<file path="src/rtl/dds_tone_capture_if.sv">
// Bundles the monitored DDS config/data streams and the result AXI-Stream for dds_tone_capture.
interface dds_tone_capture_if;
  logic        cfg_tvalid;
  logic        cfg_tready;
  logic [31:0] cfg_tdata;
  logic        dds_tvalid;
  logic [31:0] dds_tdata;
  logic        m_axis_res_tvalid;
  logic        m_axis_res_tready;
  logic [63:0] m_axis_res_tdata;

  modport master (
    output cfg_tvalid, cfg_tready, cfg_tdata, dds_tvalid, dds_tdata, m_axis_res_tready,
    input  m_axis_res_tvalid, m_axis_res_tdata
  );

  modport slave (
    input  cfg_tvalid, cfg_tready, cfg_tdata, dds_tvalid, dds_tdata, m_axis_res_tready,
    output m_axis_res_tvalid, m_axis_res_tdata
  );
endinterface

</file>
<file path="src/rtl/dds_tone_capture.sv">
// Per-step tone capture: detects a new DDS phase step, skips settling samples, then reports
// peak |sin| / |cos| over a fixed window as one 64-bit record.
module dds_tone_capture #(
  parameter int DATA_W = 16,
  parameter int SETTLE = 8,
  parameter int WINDOW = 64,
  parameter int CNT_W  = 16
) (
  input  logic                clk,
  input  logic                rst,
  dds_tone_capture_if.slave   io,
  output logic                overflow,
  output logic                aborted,
  output logic [1:0]          state
);
  localparam logic [1:0] S_IDLE    = 2'd0;
  localparam logic [1:0] S_SETTLE  = 2'd1;
  localparam logic [1:0] S_MEASURE = 2'd2;
  localparam logic [1:0] S_EMIT    = 2'd3;

  localparam logic [1:0]       S_FIRST     = (SETTLE == 0) ? S_MEASURE : S_SETTLE;
  localparam logic [CNT_W-1:0] SETTLE_LAST = CNT_W'((SETTLE == 0) ? 0 : SETTLE - 1);
  localparam logic [CNT_W-1:0] WINDOW_LAST = CNT_W'(WINDOW - 1);

  logic [1:0]        r_state;
  logic [CNT_W-1:0]  r_cnt;
  logic [DATA_W-1:0] r_pk_sin, r_pk_cos;
  logic [31:0]       r_phase, r_last_phase, r_pend_phase;
  logic              r_last_valid, r_pend_valid;
  logic              r_tvalid;
  logic [63:0]       r_tdata;
  logic              r_overflow, r_aborted;

  logic [DATA_W-1:0] w_sin_abs, w_cos_abs, w_pk_sin_nxt, w_pk_cos_nxt;
  logic              w_ev, w_hs, w_start;
  logic [31:0]       w_start_phase;

  function automatic logic [DATA_W-1:0] f_abs(input logic [DATA_W-1:0] x);
    if (!x[DATA_W-1])
      return x;
    if (x == {1'b1, {(DATA_W-1){1'b0}}})
      return {1'b0, {(DATA_W-1){1'b1}}};
    return -x;
  endfunction

  always_comb begin
    w_sin_abs    = f_abs(io.dds_tdata[16 +: DATA_W]);
    w_cos_abs    = f_abs(io.dds_tdata[0 +: DATA_W]);
    w_pk_sin_nxt = (w_sin_abs > r_pk_sin) ? w_sin_abs : r_pk_sin;
    w_pk_cos_nxt = (w_cos_abs > r_pk_cos) ? w_cos_abs : r_pk_cos;
    w_ev = io.cfg_tvalid & io.cfg_tready & (~r_last_valid | (io.cfg_tdata != r_last_phase));
    w_hs = r_tvalid & io.m_axis_res_tready;
    // A fresh step begins from IDLE, on abort, or when a result drains with a step waiting.
    w_start = 1'b0;
    case (r_state)
      S_IDLE, S_SETTLE, S_MEASURE: w_start = w_ev;
      S_EMIT:                      w_start = w_hs & (w_ev | r_pend_valid);
      default:                     w_start = 1'b0;
    endcase
    w_start_phase = w_ev ? io.cfg_tdata : r_pend_phase;
  end

  always_ff @(posedge clk) begin
    if (rst) begin
      r_state      <= S_IDLE;
      r_cnt        <= '0;
      r_pk_sin     <= '0;
      r_pk_cos     <= '0;
      r_phase      <= '0;
      r_last_phase <= '0;
      r_last_valid <= 1'b0;
      r_pend_phase <= '0;
      r_pend_valid <= 1'b0;
      r_tvalid     <= 1'b0;
      r_tdata      <= '0;
      r_overflow   <= 1'b0;
      r_aborted    <= 1'b0;
    end else begin
      if (w_ev) begin
        r_last_phase <= io.cfg_tdata;
        r_last_valid <= 1'b1;
      end
      if (w_ev && (r_state == S_SETTLE || r_state == S_MEASURE))
        r_aborted <= 1'b1;
      if (r_state == S_EMIT) begin
        if (w_hs) begin
          r_tvalid     <= 1'b0;
          r_pend_valid <= 1'b0;
          if (!w_start)
            r_state <= S_IDLE;
        end else if (w_ev) begin
          if (r_pend_valid)
            r_overflow <= 1'b1;
          r_pend_phase <= io.cfg_tdata;
          r_pend_valid <= 1'b1;
        end
      end
      if (w_start) begin
        r_phase  <= w_start_phase;
        r_cnt    <= '0;
        r_pk_sin <= '0;
        r_pk_cos <= '0;
        r_state  <= S_FIRST;
      end else if (io.dds_tvalid) begin
        if (r_state == S_SETTLE) begin
          if (r_cnt == SETTLE_LAST) begin
            r_cnt   <= '0;
            r_state <= S_MEASURE;
          end else begin
            r_cnt <= r_cnt + 1'b1;
          end
        end else if (r_state == S_MEASURE) begin
          r_pk_sin <= w_pk_sin_nxt;
          r_pk_cos <= w_pk_cos_nxt;
          if (r_cnt == WINDOW_LAST) begin
            r_tdata  <= {r_phase, 16'(w_pk_sin_nxt), 16'(w_pk_cos_nxt)};
            r_tvalid <= 1'b1;
            r_state  <= S_EMIT;
          end else begin
            r_cnt <= r_cnt + 1'b1;
          end
        end
      end
    end
  end

  assign io.m_axis_res_tvalid = r_tvalid;
  assign io.m_axis_res_tdata  = r_tdata;
  assign overflow             = r_overflow;
  assign aborted              = r_aborted;
  assign state                = r_state;
endmodule
</file>
<file path="src/flat_wrapper.sv">
// flat-port wrapper written by rule: the top's interface ports become plain ports
module dds_tone_capture_flat 
#(
  parameter int DATA_W = 16,
  parameter int SETTLE = 8,
  parameter int WINDOW = 64,
  parameter int CNT_W  = 16
)
  (clk, rst, overflow, aborted, state, io_cfg_tvalid, io_cfg_tready, io_cfg_tdata, io_dds_tvalid, io_dds_tdata, io_m_axis_res_tready, io_m_axis_res_tvalid, io_m_axis_res_tdata);
  dds_tone_capture_if io_i ();
  input  logic clk;
  input  logic rst;
  output logic overflow;
  output logic aborted;
  output logic [1:0] state;
  input wire logic [$bits(io_i.cfg_tvalid)-1:0] io_cfg_tvalid;
  input wire logic [$bits(io_i.cfg_tready)-1:0] io_cfg_tready;
  input wire logic [$bits(io_i.cfg_tdata)-1:0] io_cfg_tdata;
  input wire logic [$bits(io_i.dds_tvalid)-1:0] io_dds_tvalid;
  input wire logic [$bits(io_i.dds_tdata)-1:0] io_dds_tdata;
  input wire logic [$bits(io_i.m_axis_res_tready)-1:0] io_m_axis_res_tready;
  output wire logic [$bits(io_i.m_axis_res_tvalid)-1:0] io_m_axis_res_tvalid;
  output wire logic [$bits(io_i.m_axis_res_tdata)-1:0] io_m_axis_res_tdata;
  assign io_i.cfg_tvalid = io_cfg_tvalid;
  assign io_i.cfg_tready = io_cfg_tready;
  assign io_i.cfg_tdata = io_cfg_tdata;
  assign io_i.dds_tvalid = io_dds_tvalid;
  assign io_i.dds_tdata = io_dds_tdata;
  assign io_i.m_axis_res_tready = io_m_axis_res_tready;
  assign io_m_axis_res_tvalid = io_i.m_axis_res_tvalid;
  assign io_m_axis_res_tdata = io_i.m_axis_res_tdata;
  dds_tone_capture #(.DATA_W(DATA_W), .SETTLE(SETTLE), .WINDOW(WINDOW), .CNT_W(CNT_W)) u_core (.clk(clk), .rst(rst), .io(io_i), .overflow(overflow), .aborted(aborted), .state(state));
endmodule
</file>
<file path="config.mk">
export PLATFORM = ihp-sg13g2
export DESIGN_NAME = dds_tone_capture_flat
export DESIGN_NICKNAME = d
export VERILOG_FILES = /design/src/rtl/dds_tone_capture_if.sv /design/src/rtl/dds_tone_capture.sv /design/src/flat_wrapper.sv
export SDC_FILE = /design/constraint.sdc
export NUM_CORES = 1
export LEC_CHECK = 0
export ABC_AREA = 0
export BUFFER_PORTS_ARGS = -buffer_cell sg13g2_buf_4
export CAP_MARGIN = 20
export CORE_UTILIZATION = 45
export CTS_CLUSTER_DIAMETER = 120
export CTS_CLUSTER_SIZE = 5
export DETAILED_ROUTE_END_ITERATION = 10
export GPL_TIMING_DRIVEN = 1
export PLACE_DENSITY = 0.61
export SLEW_MARGIN = 0
export SYNTH_ARGS = -nofsm -noshare
export SYNTH_HDL_FRONTEND = slang
export SYNTH_SLANG_ARGS = --single-unit
</file>
<file path="constraint.sdc">
create_clock -name clk -period 2.7 [get_ports clk]
set_input_delay 0.27 -clock clk [delete_from_list [all_inputs] [get_ports clk]]
set_output_delay 0.27 -clock clk [all_outputs]
set_load 0.02 [all_outputs]
</file>
# [After elaboration in Yosys (flattened, before gate mapping)]
# Cells that the tools add are included.
[op_classes] n_addsub=3 magnitude_cmp=2 n_eq_ne=9 muxes=37 bitwise=10 reduce_logical=13
[ops] operator="$mux W16" count=14
[ops] operator="$eq A16 B16 Y1 const B" count=2
[ops] operator="$gt A16 B16 Y1" count=2
[ops] operator="$mux W32" count=1
[ops] operator="$ne A32 B32 Y1" count=1
[ops] operator="$neg A16 Y16" count=2
[ops] operator="$add A16 B1 Y16 const B" count=1
[ops] operator="$eq A16 B3 Y1 const B" count=1
[ops] operator="$eq A16 B6 Y1 const B" count=1
[ops] operator="$mux W1" count=14
[ops] operator="$mux W2" count=7
[ops] operator="$reduce_and A3 Y1" count=2
[ops] operator="$reduce_and A5 Y1" count=1
[ops] operator="$and A1 B1 Y1" count=4
[ops] operator="$eq A2 B2 Y1 const B" count=2
[ops] operator="$not A1 Y1" count=4
[ops] operator="$reduce_and A2 Y1" count=2
[ops] operator="$reduce_and A4 Y1" count=1
[ops] operator="$reduce_bool A2 Y1" count=2
[ops] operator="$reduce_or A3 Y1" count=1
[ops] operator="$eq A2 B1 Y1 const B" count=1
[ops] operator="$logic_not A2 Y1" count=1
[ops] operator="$ne A2 B1 Y1 const B" count=1
[ops] operator="$or A1 B1 Y1" count=2
[ops] operator="4 further kinds" count=4
[word_totals] regBits=215 inputBits=70 output_inout_bits=69 word_cells=88

# [Depth between registers and ports, before layout]
# Gate-level depths: netlist of the first run.
[logic_depth] depth_word=8 depth_mapped=16 mapped_depth_nobuf=10

# [Least setup slack after synthesis of the first run]
# Ideal clock, no wire load.
[synth_timing] kind="input-to-reg" from="in io_dds_tdata[18]" to="reg u_core.r_pk_sin[5]" setup_time_ps=118 arrival_ps=2269 t_required_ps=2582 slack_ps=313 stages=15 n_path_buf=5 cell_sequence="buf_8 -> nor4_2 -> and4_1 -> buf_8 -> nand3_1 -> buf_2 -> nand2_1 -> mux2_1 -> or4_1 -> a21o_1 -> a221oi_1 -> buf_4 -> nand2_2 -> buf_8 -> mux2_1"
[synth_via] elab_chain_cells=7
[synth_rtl] item="start, declared" line="flat_wrapper.sv:20" text="input wire logic [$bits(io_i.dds_tdata)-1:0] io_dds_tdata;"
[synth_rtl] item="branches (longest 4 deep; another with $neg A16 Y16)"
[synth_rtl] item="$mux W16 *" line="dds_tone_capture.sv:41" text="if (x == {1'b1, {(DATA_W-1){1'b0}}})"
[synth_rtl] item="$gt A16 B16 Y1" line="dds_tone_capture.sv:49" text="w_pk_sin_nxt = (w_sin_abs > r_pk_sin) ? w_sin_abs : r_pk_sin;"
[synth_rtl] item="$mux W16 *" line="dds_tone_capture.sv:49"
[synth_rtl] item="end signal, assigned" line="dds_tone_capture.sv:113" text="r_pk_sin <= w_pk_sin_nxt;"
[synth_rtl] item="end, declared" line="dds_tone_capture.sv:27" text="logic [DATA_W-1:0] r_pk_sin, r_pk_cos;"
# Every way passes the cells marked *. The select of a mux whose other input is x is not followed.
# A chain may end at the register's enable or synchronous reset.

# [Worst setup path after layout of the first run]
[layout_timing] from="in io_dds_tdata[18]" to="reg u_core.r_tdata[25] (netlist: u_core.io.m_axis_res_tdata[25])"
[layout_via] elab_chain_cells=7
[layout_rtl] item="branches (longest 4 deep; another with $neg A16 Y16)"
[layout_rtl] item="$mux W16 *" line="dds_tone_capture.sv:41"
[layout_rtl] item="$gt A16 B16 Y1" line="dds_tone_capture.sv:49"
[layout_rtl] item="$mux W16 *" line="dds_tone_capture.sv:49"
[layout_rtl] item="end signal, assigned" line="dds_tone_capture.sv:116" text="r_tdata <= {r_phase, 16'(w_pk_sin_nxt), 16'(w_pk_cos_nxt)};"
[layout_rtl] item="end, declared" line="dds_tone_capture.sv:31" text="logic [63:0] r_tdata;"
# Marked as above.

==> reports/qor.csv, run 1 <==
stage,metric,value,unit
status,status,completed,
worst_setup_path,RR Endpoint,u_core.r_phase[19],
detailed_routing,Antenna Nets Post-Route,0,
clocking,post-CTS resize count,0,
placement,post-detail-place hpwl,40.4,mm
clocking,CTS tree,done,
cells_and_area,share of cells above drive strength 1,11.6,%
synthesis,count of state elements after synthesis,211,
sta,Total Neg Setup Slack,0,ns
sta,worst-margin pin slew,0.529,ns
worst_setup_path,Setup crit start kind,primary input,
cells_and_area,Final nets,2051,
worst_setup_path,Worst setup EP type,flop,
detailed_routing,Metal3 WL post-DR,24.4,mm
synthesis,simple-gate share of the synthesized area,25.3,%
detailed_routing,DRC,0,
cells_and_area,"commonest non-fill, non-tap cell in the layout",nand2_1,
sta,final worst path period share,84.1,%
power,LEAKAGE,1560,nW
worst_setup_path,worst r2r src,u_core.r_last_phase[23],
clocking,clock tree buffer depth,3,
grt,vias in the first global route,11900,
worst_hold_path,hold path startpoint,io_cfg_tdata[16],
clocking,worst skew pair latency,0.32,ns
worst_setup_path,R2R setup slack,0.48,ns
detailed_routing,1st-iter DRT viols,603,
die,Ports,139,
worst_hold_path,WHS Endpoint,u_core.r_pend_phase[16],
cells_and_area,synth-to-layout area growth,25.0,%
grt,first-pass GRT wire length,79.8,mm
sta,Tmin final,2.27,ns
worst_setup_path,worst path arrival time,2.45,ns
detailed_routing,wire length on Metal4,1.05,mm
sta,fmax,0.440,GHz
sta,endpoints failing setup,0,
die,full die area,70000,sq um
synthesis,post-synth cell types,35,
detailed_routing,Pre-Repair DR Iteration Count,5,
worst_setup_path,"Req. time, crit path",2.88,ns
cells_and_area,"commonest non-fill, non-tap cells in the layout","nand2_1, dfrbpq_1, tiehi, nor2_1, buf_4",
synthesis,post-synthesis compound-gate area fraction,11.8,%
synthesis,largest family of logic cells by synthesized area,simple AND/OR/NAND/NOR gates,
worst_setup_path,Crit Path Category,primary input to flop,
clocking,clock slew at reported path FFs,0.02,ns
placement,Setup WS pre-CTS,0.135,ns
power,Final Power,8.84,mW
die,Die H,265,um
worst_hold_path,worst hold path class,primary input to flop,
clocking,CTS buffer count,52,
power,Pwr per Cell Area,298,nW/um^2
job,MaxCap Viol Count,0,
clocking,# clock sinks,211,
clocking,post-CTS setup buffer count,0,
synthesis,yosys warns,1,
grt,initial antenna violation count,0,
grt,All-Layer GR Usage,9.54,%
die,# rows,60,
detailed_routing,Vias,11500,
clocking,# hold bufs at CTS,0,
synthesis,syn avg cell area,15.1,sq um
sta,Slew HR,78.9,%
clocking,Root Buffer,buf_8,
die,Die X,265,um
worst_setup_path,reg2reg path depth,11,
synthesis,netlist area before placement,23700,sq um
die,Starting Density,45.7,%
grt,largest net degree at the start of global routing,9,
synthesis,mux share of post-synthesis cell area,7.95,%
detailed_routing,WL/cell,25.6,um
sta,max-fanout violation count,0,
sta,"Slew Viols, Final",0,
synthesis,register area share after synthesis,43.6,%
cells_and_area,n_diodes,0,
worst_hold_path,worst hold path cell count,3,
sta,final hold violation count,0,
synthesis,predominant post-synthesis flop cell,dfrbpq_1,
placement,IO buf count,136,
grt,GRT overflow,0,
power,peak supply drop,6.42,mV
detailed_routing,final WL,50.9,mm
detailed_routing,Metal2 Routed Length,25.5,mm
synthesis,Synth Instances,1575,
clocking,H-tree levels,3,
die,core area,51900,sq um
detailed_routing,Vias/cell,5.78,
sta,skew final,0.00979,ns
synthesis,XOR/XNOR Fraction of Synth Area,4.53,%
worst_setup_path,CP Max Fanout,8,
sta,RSZ-0062 raised after global routing,no,
sta,Final WS setup,0.429,ns
placement,GP Congestion,0.496,
die,Tap Count,0,
-- worst max path at each step --
stage / start / to / slack (ns) / depth (start not counted)
final: io_dds_tdata[18] / u_core.io.m_axis_res_tdata[25] / 0.43 / 13
after global routing: u_core.r_last_phase[23] / u_core.r_phase[14] / 0.23 / 11
after CTS: io_dds_tdata[18] / u_core.io.m_axis_res_tdata[25] / 0.45 / 13
after detailed placement: io_dds_tdata[18] / u_core.io.m_axis_res_tdata[25] / 0.13 / 13
after global placement: io_dds_tdata[8] / u_core.io.m_axis_res_tdata[2] / 0.18 / 12
after floorplan: io_dds_tdata[18] / u_core.r_pk_sin[5] / 0.31 / 15
-- registers in the layout, summed over array words and instances, names as in the netlist, 2 cells and up --
name	cells
u_core.r_pend_phase	32
u_core.state	2
u_core.r_cnt	16
u_core.r_pk_sin	15
u_core.io.m_axis_res_tdata	62
u_core.r_last_phase	32
u_core.r_pk_cos	15
u_core.r_phase	32
-- synthesized netlist by cell type, types with 11 or more instances --
cell      count  share of area (%)
a221oi_1     27                1.7
dfrbpq_1    211                 44
nor2_1      183                5.6
buf_1       122                3.7
nand3_1      36                1.4
buf_4        14               0.86
inv_1        52                1.2
a22oi_1      12               0.55
o21ai_1     106                4.1
nand2_1     214                6.5
and2_1       58                2.2
mux2_1      104                8.0
nand4_1      25                1.1
xor2_1       27                1.7
nor4_1       21               0.96
nor3_1       52                2.0
a21o_1       11               0.59
nand2b_1     16               0.61
a21oi_1     127                4.9
nor2b_1      17               0.65
and4_1       25                1.5
xnor2_1      47                2.9
-- layer usage --
layer	part of all wire [%]	vias up	track usage, %
Metal5	0.0079	-	0
Metal4	2.1	2	0.0677
Metal3	48	186	16.3
Metal2	50	5150	22.3
Metal1	-	6136	-
-- per-stage QoR --
stage               instance area, sq um  hold WS (ns)  utilization, %  std cells
floorplan                          25300         0.270               -       1786
global placement                   27300         0.281            52.5       1927
detailed placement                 27300         0.287            52.5       1927
CTS                                29700         0.121            57.1       1986
global route                       29700         0.109            57.1       1986
finish                             29700         0.143            57.1       1986
-- report_power, final --
group          internal, mW  switching, mW
registers              4.30         0.0199
logic                 0.225          0.323
clock network          2.81           1.16
total                  7.33           1.50
-- worst max-delay path, cell delays in order --
cell      delay (ns)
buf_4           0.08
nor4_2          0.16
buf_1           0.17
nand4_1         0.13
a221oi_1        0.24
nor2_1          0.11
nand2b_2        0.13
or4_1           0.19
a21o_1          0.12
a221oi_1        0.28
buf_1           0.27
mux2_1          0.21
a21oi_1         0.09
-- cell type report --
class	instances	area (sq um)
Clock buffer	57	2390
Clock inverter	2	14.5
Fill cell	2873	22300
Inverter	52	283
Multi-Input combinational cell	1158	11800
Sequential cell	211	10300
Tie cell	213	1550
Timing Repair Buffer	293	3340
-- cells by family after synthesis --
family | count (synthesis)
other cells | 2
simple gates | 696
mux | 104
compound gates | 284
flops | 211
xor+xnor | 74
buf+inv | 204
No activity file was read; power rests on OpenSTA's default activity.
==> run 2, diff against run 1 <==
Clock period 2.7 ns to 2.1 ns, I/O delays scaled along.
==> reports/qor.csv, run 2 (same netlist as run 1, synthesis figures left out) <==
stage,metric,value,unit,change
placement,placed cells,2072,,+7.5%
worst_setup_path,worst path bufs/invs,3,,unchanged
worst_setup_path,reg2reg path depth,13,,+2
sta,fmax,0.506,GHz,
detailed_routing,Vias,12000,,+4.6%
sta,endpoints failing setup,0,,unchanged
worst_setup_path,RR Endpoint,u_core.r_pk_sin[1],,
grt,initial antenna violation count,0,,unchanged
worst_hold_path,hold path startpoint,rst,,
clocking,worst skew pair latency,0.31,ns,about the same
detailed_routing,Metal2 Routed Length,26.4,mm,+3.7%
worst_hold_path,worst hold path class,primary input to flop,,
clocking,Root Buffer,buf_8,,
die,full die area,70000,sq um,unchanged
cells_and_area,"commonest non-fill, non-tap cells in the layout","buf_1, nand2_1, dfrbpq_1, tiehi, nor2_1",,
detailed_routing,1st-iter DRT viols,610,,+1.2%
clocking,# clock sinks,211,,unchanged
power,Final Power,11.5,mW,+30%
worst_setup_path,Worst setup EP type,flop,,
worst_setup_path,"slowest stage cell, crit path",and4_2,,
cells_and_area,max reg flops,62,,unchanged
detailed_routing,Pre-Repair DR Iteration Count,4,,-1
cells_and_area,synth-to-layout area growth,30.9,%,
die,core area,51900,sq um,unchanged
worst_hold_path,WHS Endpoint,u_core.io.m_axis_res_tdata[32],,
sta,worst hold slack,0.0768,ns,-0.0663 ns
cells_and_area,Fillers,2820,,-1.8%
detailed_routing,wire length on Metal4,1.02,mm,-3.1%
grt,GRT overflow,0,,unchanged
die,Die H,265,um,unchanged
die,Starting Density,45.7,%,unchanged
sta,final worst path period share,94.1,%,
cells_and_area,n_diodes,0,,unchanged
clocking,H-tree levels,3,,unchanged
cells_and_area,Final nets,2204,,+7.5%
grt,first-pass GRT wire length,81.1,mm,+1.7%
worst_setup_path,R2R setup slack,0.20,ns,-0.28 ns
clocking,# hold bufs at CTS,0,,unchanged
die,# rows,60,,unchanged
worst_setup_path,Slowest Stage Delay on Critical Path,0.25,ns,-0.03 ns
die,Ports,139,,unchanged
grt,largest net degree at the start of global routing,9,,unchanged
die,Tap Count,0,,unchanged
placement,post-detail-place hpwl,41.3,mm,+2.2%
sta,"Slew Viols, Final",0,,unchanged
worst_setup_path,Crit Path Category,primary input to flop,,
worst_setup_path,CP Max Fanout,5,,-3
power,peak supply drop,10.4,mV,+62%
job,MaxCap Viol Count,0,,unchanged
clocking,CTS tree,done,,
worst_setup_path,worst r2r src,u_core.r_last_phase[2],,
detailed_routing,WL/cell,24.1,um,-6.0%
worst_setup_path,"Req. time, crit path",2.28,ns,-0.60 ns
cells_and_area,final core occ,59.8,%,+2.7 points
clocking,clock tree buffer depth,3,,unchanged
grt,vias in the first global route,12600,,+5.6%
power,LEAKAGE,1490,nW,-4.3%
detailed_routing,Antenna Nets Post-Route,0,,unchanged
placement,GP Congestion,0.492,,-0.85%
worst_setup_path,worst path arrival time,2.16,ns,-0.29 ns
sta,Slew HR,88.2,%,+9.3 points
sta,RSZ-0062 raised after global routing,no,,
sta,Tmin final,1.98,ns,
power,Pwr per Cell Area,369,nW/um^2,+24%
worst_hold_path,worst hold path cell count,2,,-1
detailed_routing,Metal3 WL post-DR,24.1,mm,-1.2%
detailed_routing,DRC,0,,unchanged
sta,skew final,0.00801,ns,-0.00178 ns
die,Die X,265,um,unchanged
worst_setup_path,Setup crit start kind,primary input,,
cells_and_area,"commonest non-fill, non-tap cell in the layout",buf_1,,
sta,final hold violation count,0,,unchanged
status,status,completed,,
clocking,CTS buffer count,52,,unchanged
detailed_routing,final WL,51.5,mm,+1.2%
cells_and_area,share of cells above drive strength 1,13.3,%,+1.7 points
worst_setup_path,CP top delay family,simple AND/OR/NAND/NOR gates,,
placement,IO buf count,136,,unchanged
cells_and_area,post-route non-filler standard cell count,2139,,+7.7%
clocking,clock slew at reported path FFs,0.02,ns,about the same
sta,max-fanout violation count,0,,unchanged
grt,All-Layer GR Usage,9.65,%,+0.11 points
worst_setup_path,CP Cell Sequence,buf_4 -> nor4_2 -> and4_2 -> nand3_1 -> buf_1 -> a21oi_1 -> o21ai_1 -> a221oi_1 -> nor4_2 -> a221oi_1 -> buf_1 -> mux2_1 -> a21oi_1,,
detailed_routing,Vias/cell,5.61,,-2.8%
sta,worst-margin pin slew,0.296,ns,-0.233 ns
-- run 2: cell type report --
type                            instances  area [sq um]  share of cell area [%]
Sequential cell                       211         10300                    33.3
Clock buffer                           58          2410                    7.77
Timing Repair Buffer                  446          4660                    15.0
Tie cell                              213          1550                    4.98
Clock inverter                          1          5.44                  0.0175
Inverter                               52           283                   0.911
Multi-Input combinational cell       1158         11800                    38.0
-- run 2: worst max-delay path by stage --
stage | from | to | slack [ns] | cells after the start
global placement | io_dds_tdata[1] | u_core.io.m_axis_res_tdata[0] | -0.14 | 13
finish | io_dds_tdata[17] | u_core.io.m_axis_res_tdata[21] | 0.12 | 13
detailed placement | io_dds_tdata[18] | u_core.io.m_axis_res_tdata[21] | -0.19 | 13
floorplan | io_dds_tdata[18] | u_core.r_pk_sin[5] | -0.15 | 15
CTS | u_core.r_last_phase[4] | u_core.r_phase[21] | 0.06 | 11
global route | u_core.r_last_phase[4] | u_core.r_phase[3] | 0.004 | 13
-- run 2: timing repair --
item,in CTS,in global routing
setup buffers,0,8
gates resized for setup,0,10
setup endpoints to repair,0,76
-- run 2: metrics by stage --
step                      setup TNS, ns  worst slack [ns]  cell area [sq um]
final                                 0             0.123              31100
after global routing                  0           0.00422              31100
after floorplan                   -2.71            -0.145              25300
after global placement            -6.40            -0.141              28500
after detailed placement          -9.17            -0.192              28500
after CTS                             0            0.0625              31000
-- run 2: power by group --
part | internal, mW | switching (mW)
clock network | 3.64 | 1.49
registers | 5.53 | 0.0260
logic | 0.338 | 0.427
total | 9.51 | 1.94
-- run 2: per-layer routing --
layer,global-route usage (%),part of all wire [%]
Metal3,16.5,47
Metal2,22.6,51
Metal4,0,2.0
Metal5,0,0.049
==> run 3, diff against run 2 <==
Settings changed: CTS_CLUSTER_DIAMETER 120 to 40.
Clock period 2.1 ns to 2 ns, I/O delays scaled along.
==> reports/qor.csv, run 3 (same netlist as run 1, synthesis figures left out) <==
stage,metric,value,unit,change
clocking,clock slew at reported path FFs,0.02,ns,about the same
detailed_routing,final WL,52.0,mm,+1.0%
die,Die X,265,um,unchanged
detailed_routing,Antenna Nets Post-Route,0,,unchanged
worst_setup_path,reg2reg path depth,13,,unchanged
power,Sw Ratio,17.3,%,+0.29 points
clocking,clock tree buffer depth,3,,unchanged
worst_setup_path,worst path arrival time,2.15,ns,about the same
placement,post-detail-place hpwl,41.4,mm,+0.17%
cells_and_area,n_diodes,0,,unchanged
sta,endpoints failing setup,0,,unchanged
detailed_routing,Vias,12200,,+2.0%
die,Ports,139,,unchanged
sta,max-fanout violation count,0,,unchanged
placement,IO buf count,136,,unchanged
clocking,CTS buffer count,63,,+21%
grt,largest net degree at the start of global routing,9,,unchanged
worst_setup_path,Setup crit start kind,primary input,,
worst_setup_path,CP Max Fanout,4,,-1
die,Starting Density,45.7,%,unchanged
sta,Total Neg Setup Slack,0,ns,unchanged
worst_setup_path,Worst setup EP type,flop,,
detailed_routing,WL/cell,23.6,um,-2.1%
power,Comb power frac,6.4,%,-0.3 points
status,status,completed,,
cells_and_area,Final nets,2246,,+1.9%
sta,final worst path period share,97.3,%,
placement,Post-DP Area,28900,sq um,+1.3%
die,Die H,265,um,unchanged
power,Final Power,13.2,mW,+15%
grt,All-Layer GR Usage,9.74,%,+0.089 points
sta,worst-margin pin slew,0.308,ns,+0.0116 ns
cells_and_area,max reg flops,62,,unchanged
sta,Tmin final,1.95,ns,
detailed_routing,Vias/cell,5.55,,-1.2%
die,full die area,70000,sq um,unchanged
clocking,CTS tree,done,,
cells_and_area,synth-to-layout area growth,36.9,%,
power,Pwr per Cell Area,405,nW/um^2,+9.8%
cells_and_area,"commonest non-fill, non-tap cell in the layout",buf_1,,
grt,initial antenna violation count,0,,unchanged
power,peak supply drop,9.88,mV,-5.0%
sta,RSZ-0062 raised after global routing,yes,,
worst_setup_path,Crit Path Category,primary input to flop,,
die,# rows,60,,unchanged
grt,GRT overflow,0,,unchanged
power,Clk pwr share,49.2,%,+4.4 points
power,LEAKAGE,1440,nW,-3.6%
worst_setup_path,"Req. time, crit path",2.21,ns,-0.07 ns
grt,vias in the first global route,12800,,+1.4%
sta,worst hold slack,0.0584,ns,-0.0184 ns
clocking,# hold bufs at CTS,0,,unchanged
die,Tap Count,0,,unchanged
job,MaxCap Viol Count,0,,unchanged
cells_and_area,share of cells above drive strength 1,16.5,%,+3.3 points
grt,first-pass GRT wire length,82.0,mm,+1.1%
sta,Slew HR,87.7,%,-0.46 points
clocking,Root Buffer,buf_8,,
worst_hold_path,worst hold path cell count,3,,+1
power,part of the power in registers,44.4,%,-4.1 points
detailed_routing,1st-iter DRT viols,666,,+9.2%
worst_hold_path,worst hold path class,primary input to flop,,
power,net switching power,2.27,mW,+17%
cells_and_area,"commonest non-fill, non-tap cells in the layout","buf_1, tiehi, dfrbpq_1, nand2_1, nor2_1",,
clocking,worst skew pair latency,0.33,ns,+0.02 ns
sta,fmax,0.514,GHz,
sta,skew final,0.0107,ns,+0.00267 ns
clocking,H-tree levels,3,,unchanged
detailed_routing,DRC,0,,unchanged
clocking,# clock sinks,211,,unchanged
detailed_routing,Pre-Repair DR Iteration Count,4,,unchanged
placement,GP Congestion,0.497,,+1.1%
power,Int Pwr,10.9,mW,+14%
die,core area,51900,sq um,unchanged
sta,"Slew Viols, Final",0,,unchanged
cells_and_area,fin area,32500,sq um,+4.6%
sta,final hold violation count,0,,unchanged
run 3: cell count changes in the layout (fill, tap and decap cells not counted), moves of 7 or more:
cell	delta
nor3_2	+7
inv_1	+10
inv_2	+13
buf_2	+17
buf_8	+22
buf_16	+12
nor3_1	-7
run 3: layout make-up:
cell class                 instances  area [sq um]
sequential                       211         10300
multi-input combinational       1158         11900
clock buffer                      73          2940
fill                            2698         19500
tie                              213          1550
clock inverter                    24           151
inverter                          52           287
timing repair buffer             477          5300
run 3: metal layers:
metal	vias up	track usage, %	routed length (um)
Metal1	6569	-	-
Metal5	-	0	0
Metal4	0	0.0185	1180
Metal2	5448	22.5	26300
Metal3	232	16.9	24600
run 3: power by group through the flow:
stage | registers, mW | clock network [mW] | logic, mW
2_1_floorplan | 5.87 | 0 | 0.488
5_1_grt | 5.84 | 6.72 | 0.936
4_1_cts | 5.83 | 6.51 | 0.817
6_report | 5.84 | 6.48 | 0.844
3_3_place_gp | 5.87 | 0 | 0.802
3_5_place_dp | 5.88 | 0 | 0.812
run 3: worst paths after layout:
| check | start | endpoint | slack [ns] |
|---|---|---|---|
| hold / removal | io_cfg_tdata[14] | u_core.r_pend_phase[14] | 0.06 |
| setup reg to reg | u_core.r_last_phase[2] | u_core.io.m_axis_res_tdata[0] | 0.11 |
| hold reg to reg | u_core.io.m_axis_res_tdata[24] | u_core.io.m_axis_res_tdata[24] | 0.29 |
| setup / recovery | io_dds_tdata[17] | u_core.r_pk_sin[9] | 0.05 |
run 3: timing repair:
item	4_1_cts	5_1_grt
cloned	0	0
endpoints found under the hold margin	0	0
gates resized for setup	1	48
setup buffers	0	25
pin swaps	0	32
setup endpoints to repair	1	151
run 3: worst max-delay path, cell delays in order:
cell and delay (ns):
buf_16 0.06, nor4_2 0.19, buf_2 0.14, buf_1 0.08, nand3_1 0.12, and2_1 0.12, a221oi_1 0.16, nand2b_2 0.08
or4_1 0.19, a21o_1 0.12, a221oi_1 0.19, buf_2 0.14, nand2_2 0.10, buf_2 0.13, mux2_1 0.14
run 3: through the flow:
step	utilization [%]	cells	setup slack [ns]
detailed placement	55.6	2086	-0.314
global placement	55.6	2085	-0.308
CTS	61.6	2183	0.0217
global route	62.5	2208	-0.0605
finish	62.5	2208	0.0548
floorplan	-	1786	-0.235
